<file path="src/rtl/cpu_mem_pkg.sv">
// Shared definitions for the CPU memory responder: bus widths, the IO address
// and the load/run state encoding.
package cpu_mem_pkg;
  localparam int CPU_ADDR_W = 8;
  localparam int CPU_DATA_W = 8;

  function automatic int io_top(input int aw);
    return (1 << aw) - 1;
  endfunction

  localparam int IO_ADDR = io_top(CPU_ADDR_W);

  typedef enum logic [1:0] {
    ST_HOLD    = 2'd0,
    ST_LOAD    = 2'd1,
    ST_RELEASE = 2'd2,
    ST_RUN     = 2'd3
  } state_e;
endpackage

</file>
<file path="src/rtl/cpu_mem_array.sv">
// Single-clock RAM with one write port and one registered read port; a read
// colliding with a write to the same cell returns the old contents.
module cpu_mem_array #(
  parameter int AW = 8,
  parameter int DW = 8
) (
  input  logic          i_clk,
  input  logic          i_rst,
  input  logic          i_we,
  input  logic [AW-1:0] i_waddr,
  input  logic [DW-1:0] i_wdata,
  input  logic [AW-1:0] i_raddr,
  output logic [DW-1:0] o_rdata
);
  logic [DW-1:0] r_mem [(1 << AW)];
  logic [DW-1:0] r_q;

  always_ff @(posedge i_clk) begin
    if (i_we) r_mem[i_waddr] <= i_wdata;
  end

  // Only the read register is reset; the array keeps its contents.
  always_ff @(posedge i_clk or posedge i_rst) begin
    if (i_rst) r_q <= '0;
    else       r_q <= r_mem[i_raddr];
  end

  assign o_rdata = r_q;
endmodule

</file>
<file path="src/rtl/cpu_mem_responder.sv">
// Memory-side responder: RAM plus mapped output register for the CPU, and a
// byte-stream loader that fills RAM while holding the CPU in reset.
module cpu_mem_responder
  import cpu_mem_pkg::*;
#(
  parameter int addr_width = CPU_ADDR_W,
  parameter int data_width = CPU_DATA_W,
  parameter logic [addr_width-1:0] io_addr = addr_width'(io_top(addr_width))
) (
  input  logic                  clk,
  input  logic                  rst,
  input  logic                  write,
  input  logic [addr_width-1:0] addr,
  input  logic [data_width-1:0] wdata,
  output logic [data_width-1:0] rdata,
  input  logic                  ld_start,
  input  logic                  ld_valid,
  input  logic [data_width-1:0] ld_data,
  input  logic                  ld_last,
  output logic                  ld_ready,
  output logic                  cpu_rst,
  output logic                  load_busy,
  output logic [data_width-1:0] io_out,
  output logic                  io_strobe
);
  state_e                  r_state, w_state_nxt;
  logic [addr_width-1:0]   r_ld_ptr, w_ptr_nxt;
  logic [data_width-1:0]   r_io, r_io_snap, w_mem_q;
  logic                    r_io_sel, r_io_strobe;
  logic                    w_run, w_is_io, w_cpu_io_wr;
  logic                    w_we;
  logic [addr_width-1:0]   w_waddr;
  logic [data_width-1:0]   w_wdata;

  assign w_run       = (r_state == ST_RUN);
  assign w_is_io     = (addr == io_addr);
  assign w_cpu_io_wr = w_run && write && w_is_io;

  always_comb begin
    w_state_nxt = r_state;
    w_ptr_nxt   = r_ld_ptr;
    ld_ready    = 1'b0;
    cpu_rst     = 1'b1;
    load_busy   = 1'b0;
    case (r_state)
      ST_HOLD: if (ld_start) begin
        w_state_nxt = ST_LOAD;
        w_ptr_nxt   = '0;
      end
      ST_LOAD: begin
        ld_ready  = 1'b1;
        load_busy = 1'b1;
        if (ld_valid) begin
          w_ptr_nxt = r_ld_ptr + 1'b1;
          if (ld_last) w_state_nxt = ST_RELEASE;
        end
        // A restart overrides the increment of a same-cycle byte.
        if (ld_start) w_ptr_nxt = '0;
      end
      ST_RELEASE: begin
        load_busy   = 1'b1;
        w_state_nxt = ST_RUN;
      end
      ST_RUN: begin
        cpu_rst = 1'b0;
        if (ld_start) begin
          w_state_nxt = ST_LOAD;
          w_ptr_nxt   = '0;
        end
      end
      default: w_state_nxt = ST_HOLD;
    endcase
  end

  always_comb begin
    w_we    = 1'b0;
    w_waddr = addr;
    w_wdata = wdata;
    if (r_state == ST_LOAD) begin
      w_we    = ld_valid;
      w_waddr = r_ld_ptr;
      w_wdata = ld_data;
    end else if (w_run) begin
      w_we = write && !w_is_io;
    end
  end

  always_ff @(posedge clk or posedge rst) begin
    if (rst) begin
      r_state     <= ST_HOLD;
      r_ld_ptr    <= '0;
      r_io        <= '0;
      r_io_snap   <= '0;
      r_io_sel    <= 1'b0;
      r_io_strobe <= 1'b0;
    end else begin
      r_state     <= w_state_nxt;
      r_ld_ptr    <= w_ptr_nxt;
      r_io_strobe <= w_cpu_io_wr;
      if (w_cpu_io_wr) r_io <= wdata;
      // Snapshot the pre-write value so an IO read colliding with an IO write sees old data.
      r_io_snap   <= r_io;
      r_io_sel    <= w_is_io;
    end
  end

  cpu_mem_array #(.AW(addr_width), .DW(data_width)) u_mem (
    .i_clk   (clk),
    .i_rst   (rst),
    .i_we    (w_we),
    .i_waddr (w_waddr),
    .i_wdata (w_wdata),
    .i_raddr (addr),
    .o_rdata (w_mem_q)
  );

  assign rdata     = r_io_sel ? r_io_snap : w_mem_q;
  assign io_out    = r_io;
  assign io_strobe = r_io_strobe;
endmodule
</file>
<file path="config.mk">
export PLATFORM = asap7
export DESIGN_NAME = cpu_mem_responder
export DESIGN_NICKNAME = d
export VERILOG_FILES = /design/src/rtl/cpu_mem_pkg.sv /design/src/rtl/cpu_mem_array.sv /design/src/rtl/cpu_mem_responder.sv
export SDC_FILE = /design/constraint.sdc
export NUM_CORES = 2
export LEC_CHECK = 0
export BUFFER_PORTS_ARGS = -buffer_cell BUFx4_ASAP7_75t_R
export CAP_MARGIN = 20
export CORE_UTILIZATION = 64
export CORNER = BC
export CTS_BUF_LIST = BUFx4_ASAP7_75t_R BUFx8_ASAP7_75t_R
export DETAILED_ROUTE_END_ITERATION = 6
export PLACE_DENSITY = 0.87
export SYNTH_ARGS = -nofsm -noshare
export SYNTH_HDL_FRONTEND = slang
export SYNTH_HIERARCHICAL = 1
export SYNTH_MINIMUM_KEEP_SIZE = 0
export SYNTH_SLANG_ARGS = --single-unit
</file>
<file path="constraint.sdc">
# times in ps, capacitances in fF
create_clock -name clk -period 620 [get_ports clk]
set_input_delay 31 -clock clk [delete_from_list [all_inputs] [get_ports clk]]
set_output_delay 31 -clock clk [all_outputs]
set_load 1 [all_outputs]
</file>
After elaboration in Yosys (flattened, before gate mapping)
Memories as Yosys holds them, arrays and structs flattened. A register that Yosys moved wholly into a read port is not among the register bits.
Index checks and enable logic that the tools add are counted.

storage, ports and cells
  output and inout bits = 20
  RAM bits = 2048
  input port bits = 30
  memories = 1
  bits in registers = 28
  word-level logic and storage cells = 44

memory list
  name         words  width  read ports  clocked after Yosys merged registers in  wr ports  RTL line             source
  u_mem.r_mem  256    8      1           1                                        1         cpu_mem_array.sv:15  logic [DW-1:0] r_mem [(1 << AW)];

operators by class
  muxes and demuxes = 18
  equal/unequal tests = 8
  reductions and logical operators = 10
  add/sub/neg operators = 1

operators by type and width
  kind                                                                   count
  8-bit 2-to-1 mux                                                       6
  8-bit one-hot mux with 2 select lines                                  1
  8-bit by 1-bit adder with 8-bit output, second input constant          1
  8-bit equality test, second input constant                             1
  1-bit 2-to-1 mux                                                       7
  2-bit 2-to-1 mux                                                       3
  2-bit one-hot mux with 3 select lines                                  1
  3-bit AND reduction                                                    2
  2-bit equality test, second input constant                             2
  2-bit != test, second input constant                                   2
  2-bit OR reduction                                                     2
  1-bit logical AND                                                      3
  3-bit != test, second input constant                                   1
  2-bit by 1-bit equality test with 1-bit output, second input constant  1
  2-bit zero test                                                        1
  2-bit by 1-bit != test with 1-bit output, second input constant        1
  2-bit nonzero test                                                     1
  1-bit zero test                                                        1

Depth between registers and ports, before layout
  depth after elaboration = 7
  depth in mapped cells = 17
  depth with buffers taken out = 10

By module
Netlist, hierarchy kept.

by module, submodules not included
  module             instances  area each (sq um)  cells an instance  sequential area each (sq um)
  cpu_mem_array      1          1382.971           10698              600.229
  cpu_mem_responder  1          22.322             163                10.614

Worst setup path after synthesis
Ideal clock, no wire load.

  kind = reg2reg
  start point = register r_state[0]
  end point = memory u_mem.r_mem[7][4]
  path slack = 269.3 ps
  stages on the path, launching flop included = 18
  required time = 604.9 ps
  period minus slack after synthesis = 350.7 ps
  buffers on the path = 7
  arrival = 335.7 ps
  library setup time = 15.1 ps
  path through = DFFASRHQNx1 -> BUFx3 -> INVx1 -> NAND2x1 -> BUFx2 -> NOR2x1 -> AO21x1 -> BUFx3 -> INVx1 -> AND3x1 -> BUFx3 -> AND3x1 -> BUFx2 -> BUFx2 -> NAND2x1 -> BUFx2 -> NAND2x1 -> OA21x2

between the ends
  elaborated cells between the ends (all ways) = 8
  those cells by class = 2 x eq/ne; 6 x mux

RTL lines
  what                                            RTL line                 source
  from (decl)                                     cpu_mem_responder.sv:26  state_e r_state, w_state_nxt;
  from (signal assigned)                          cpu_mem_responder.sv:97  r_state <= w_state_nxt;
  2-bit by 1-bit equality test with 1-bit output  cpu_mem_responder.sv:79  if (r_state == ST_LOAD) begin
  8-bit 2-to-1 mux                                cpu_mem_responder.sv:79
  via w_waddr[3]                                  cpu_mem_responder.sv:32  logic [addr_width-1:0] w_waddr;
  to (decl)                                       cpu_mem_array.sv:15

The timed path passes the listed nets, and every way through them passes these cells.

Final worst setup path
  start point = register r_state[0]
  end point = memory u_mem.r_mem[165][5]

between the ends
  word-level cells in the longest chain between the ends = 5
  elaborated cells between the ends (all ways) = 8
  those cells by class = 2 x eq/ne; 6 x mux

RTL lines
  what                                        RTL line                 source
  2-bit equality test                         cpu_mem_responder.sv:35  assign w_run = (r_state == ST_RUN);
  1-bit 2-to-1 mux                            cpu_mem_responder.sv:83  end else if (w_run) begin
  1-bit 2-to-1 mux (*)                        cpu_mem_responder.sv:79
  via w_we                                    cpu_mem_responder.sv:31  logic w_we;
  1-bit 2-to-1 mux (*)                        cpu_mem_array.sv:19      if (i_we) r_mem[i_waddr] <= i_wdata;
  1-bit 2-to-1 mux (implied by the code) (*)  cpu_mem_array.sv:19

The timed path passes the listed nets; every way through them passes the cells marked *.

==> reports/qor.csv <==
stage;metric;value;unit
power;P per Cell Area;9680;nW/µm²
critical_path;Reg2Reg Depth;10;
route;WL/cell;3.18;µm
cells_and_area;share of cells above drive strength 1;21.9;%
power;LEAKAGE;909;nW
yosys;Mapped Cells;10900;
timing;setup_tns;0;ps
critical_path;Data required, critical path;699;ps
min_path;hold depth;5;
clocking;Max H-tree Level;4;
cells_and_area;Inserted Diodes;0;
critical_path;crit end category;flop;
min_path;Worst Hold Endpoint;u_mem/o_rdata[7];
timing;Highest Clock Rate;1910;MHz
global_routing;pin count of the biggest net entering global routing;121;
timing;Fin. Hold Viols;0;
cells_and_area;Non-Filler Instances;11000;
clocking;CTS root buf;BUFx8;
route;drt pass-1 iters;6;
cells_and_area;P&R area growth vs syn;2.08;%
floorplanning;Core Footprint;2190;µm²
global_routing;vias in the first global route;86900;
global_routing;GRT Total Usage;17.0;%
floorplanning;number of I/O pins;50;
yosys;Avg Cell Area, Syn;0.129;µm²
timing;pin slew with the least headroom to its limit;311;ps
route;final WL;35.1;mm
critical_path;reg2reg setup slack;97;ps
yosys;Synth Flop Type;DFFHQNx1;
placed_design;routability cong.;0.628;
floorplanning;Die Area;2390;µm²
power;peak supply drop;4030;µV
clocking;clock latency on the worst-skew pair;91;ps
yosys;sequential-to-total area share from yosys stat;43.5;%
route;WL M2;10.4;mm
yosys;Yosys Warn Count;33;
yosys;FFs w/ async S/R, synth;1.73;%
floorplanning;Chip Width;48.9;µm
yosys;FF+latch count, synth;2084;
clocking;Max clock buf depth;3;
critical_path;critical path class;flop to flop;
clocking;CTS tree;built;
timing;slew margin rel.;2.77;%
clocking;register clock-pin slew on the reported worst setup and hold paths;13;ps
critical_path;WP data arrival;602;ps
timing;Max Slew Vio Count;0;
global_routing;grt total ovfl;0;
route;via/cell ratio;8.96;
cells_and_area;fillers;9850;
route;M4 WL;6.39;mm
clocking;Sink Count;2084;
min_path;Hold Path Origin;addr[6];
clocking;CTS Buf Count;222;
timing;RSZ-0062 raised after global routing;false;
global_routing;first-pass GRT wire length;51.0;mm
route;routed wl M3;17.0;mm
cells_and_area;Nets;10400;
timing;crit share post-route;84.3;%
floorplanning;row count;173;
min_path;Hold/Removal Path Class;input port to flop;
yosys;Distinct cells, synth;46;
critical_path;FF-to-FF End;u_mem/r_mem[165][5];
timing;clock skew;7.45;ps
route;Initial DRC Count;2907;
placed_design;cell count after placement;10500;
floorplanning;chip height;48.9;µm
yosys;Netlist Area Pre-Place;1410;µm²
route;Routed Antenna Nets;0;
route;DR vias;98600;
route;DRC Markers;0;
placed_design;input/output buffers;49;
placed_design;HPWL Detailed;21.8;mm
critical_path;CP startpoint kind;flop;
run_status;outcome;complete, no violations;
critical_path;Critical R2R Launch;r_state[0];
run;max cap viols;0;
floorplanning;Starting Density;64.3;%
timing;Final min period;523;ps
timing;Setup-failing EPs final;0;
critical_path;Max FO, Critical Path;25;
where the power goes:
| group | internal, mW | total, mW | switching [mW] |
|---|---|---|---|
| logic | 1.38 | 2.86 | 1.47 |
| registers | 6.31 | 6.81 | 0.503 |
| clock network | 2.39 | 4.22 | 1.83 |
cell type report:
type | instances | area (µm²) | area share (%)
Sequential cell | 2084 | 611 | 42.6
Inverter | 414 | 18.4 | 1.28
Clock inverter | 37 | 2.77 | 0.193
Clock buffer | 364 | 58.1 | 4.05
Multi-Input combinational cell | 7332 | 700 | 48.8
Timing Repair Buffer | 312 | 30.7 | 2.14
Tie cell | 36 | 1.57 | 0.110
Tap cell | 433 | 12.6 | 0.880
logic make-up (layout without fill, tap and decap cells):
logic type | count (synthesis) | after routing | synth area share, %
AOI/OAI and AO/OA | 3639 | 3639 | 26.6
xor gates and xnor gates | 2 | 2 | 0.0228
buffers and inverters | 1443 | 1127 | 6.76
DFF | 2084 | 2084 | 43.5
other | 2 | 36 | 0.00623
and+or+nand+nor | 3691 | 3691 | 23.1
flip-flops by register name, indices dropped and copies added, names as in the netlist:
register,cells
u_mem/o_rdata,8
u_mem/r_mem,2048
r_io_snap,8
io_out,8
r_state,2
r_ld_ptr,8
io_strobe,1
r_io_sel,1
stage by stage:
stage / hold slack (ps) / power, mW / setup slack [ps] / util [%] / cell area (µm²)
finish: 17.4 / 13.9 / 97.3 / 65.6 / 1430
detailed placement: 35.3 / 9.75 / 131 / 62.5 / 1370
global route: 7.65 / 14.1 / 96.2 / 65.6 / 1430
CTS: 0.550 / 13.8 / 127 / 65.6 / 1430
floorplan: 28.3 / 9.38 / 269 / - / 1410
global placement: 35.1 / 9.70 / 143 / 62.5 / 1370
repair_timing:
item                       in CTS  in global routing
setup endpoints to repair       0                  0
resized for setup               0                  0
hold endpoints to repair       63                  0
setup buffers                   0                  0
hold buffers                   76                  0
cells in the final DEF (no fill, tap or decap), drive strengths merged, types with 83 or more instances in the layout:
cell | synthesis | final
DFFHQN | 2048 | 2048
AOI211 | 184 | 184
NAND2 | 620 | 620
OR4 | 83 | 83
INV | 414 | 450
AO21 | 2356 | 2356
OR2 | 337 | 337
BUF | 1029 | 676
OA211 | 573 | 573
AND3 | 153 | 153
NOR2 | 2022 | 2022
AND2 | 424 | 424
OAI21 | 156 | 156
OA21 | 116 | 116
cells in the mapped netlist, types with 58 or more instances:
cell type	number	area, µm²
BUFx2	962	70.1
OA21x2	116	11.8
AO21x1	2355	206
OR2x2	337	29.5
AND2x2	424	37.1
DFFHQNx1	2048	597
OAI21x1	156	18.2
NOR2x1	2022	177
AO221x1	60	8.75
OA33x2	58	8.46
NAND2x1	619	54.2
OA211x2	573	66.8
AOI211x1	184	32.2
AND3x1	153	13.4
OR4x1	83	8.47
INVx1	409	17.9
worst max-delay path, stage by stage, from the launching register on:
cell and delay [ps]:
DFFASRHQNx1 60, INVx1 42, NAND2x1 83, INVx1 28
AO32x1 48, AND3x1 26, BUFx3 33, NAND2x1 58
NOR2x1 65, NOR2x1 17, AO21x1 15
routing by layer:
metal | global-route usage (%) | share of wire [%] | vias to the layer above
M7 | 0.0832 | 0.051 | -
M2 | 37.9 | 30 | 52800
M4 | 6.44 | 18 | 1024
M3 | 35.0 | 48 | 9021
M5 | 4.04 | 3.7 | 47
M6 | 0 | 0.16 | 4
M1 | - | - | 35700
worst max path at each step:
stage	from	endpoint	slack [ps]	cells past startpoint
2_1_floorplan	r_state[0]	u_mem/r_mem[7][4]	269	17
3_3_place_gp	r_state[0]	u_mem/r_mem[165][6]	143	10
3_5_place_dp	r_state[0]	u_mem/r_mem[165][1]	131	10
4_1_cts	r_state[0]	u_mem/r_mem[165][5]	127	10
5_1_grt	r_state[0]	u_mem/r_mem[165][5]	96	10
6_report	r_state[0]	u_mem/r_mem[165][5]	97	10
(Power assumes the default switching activity.)
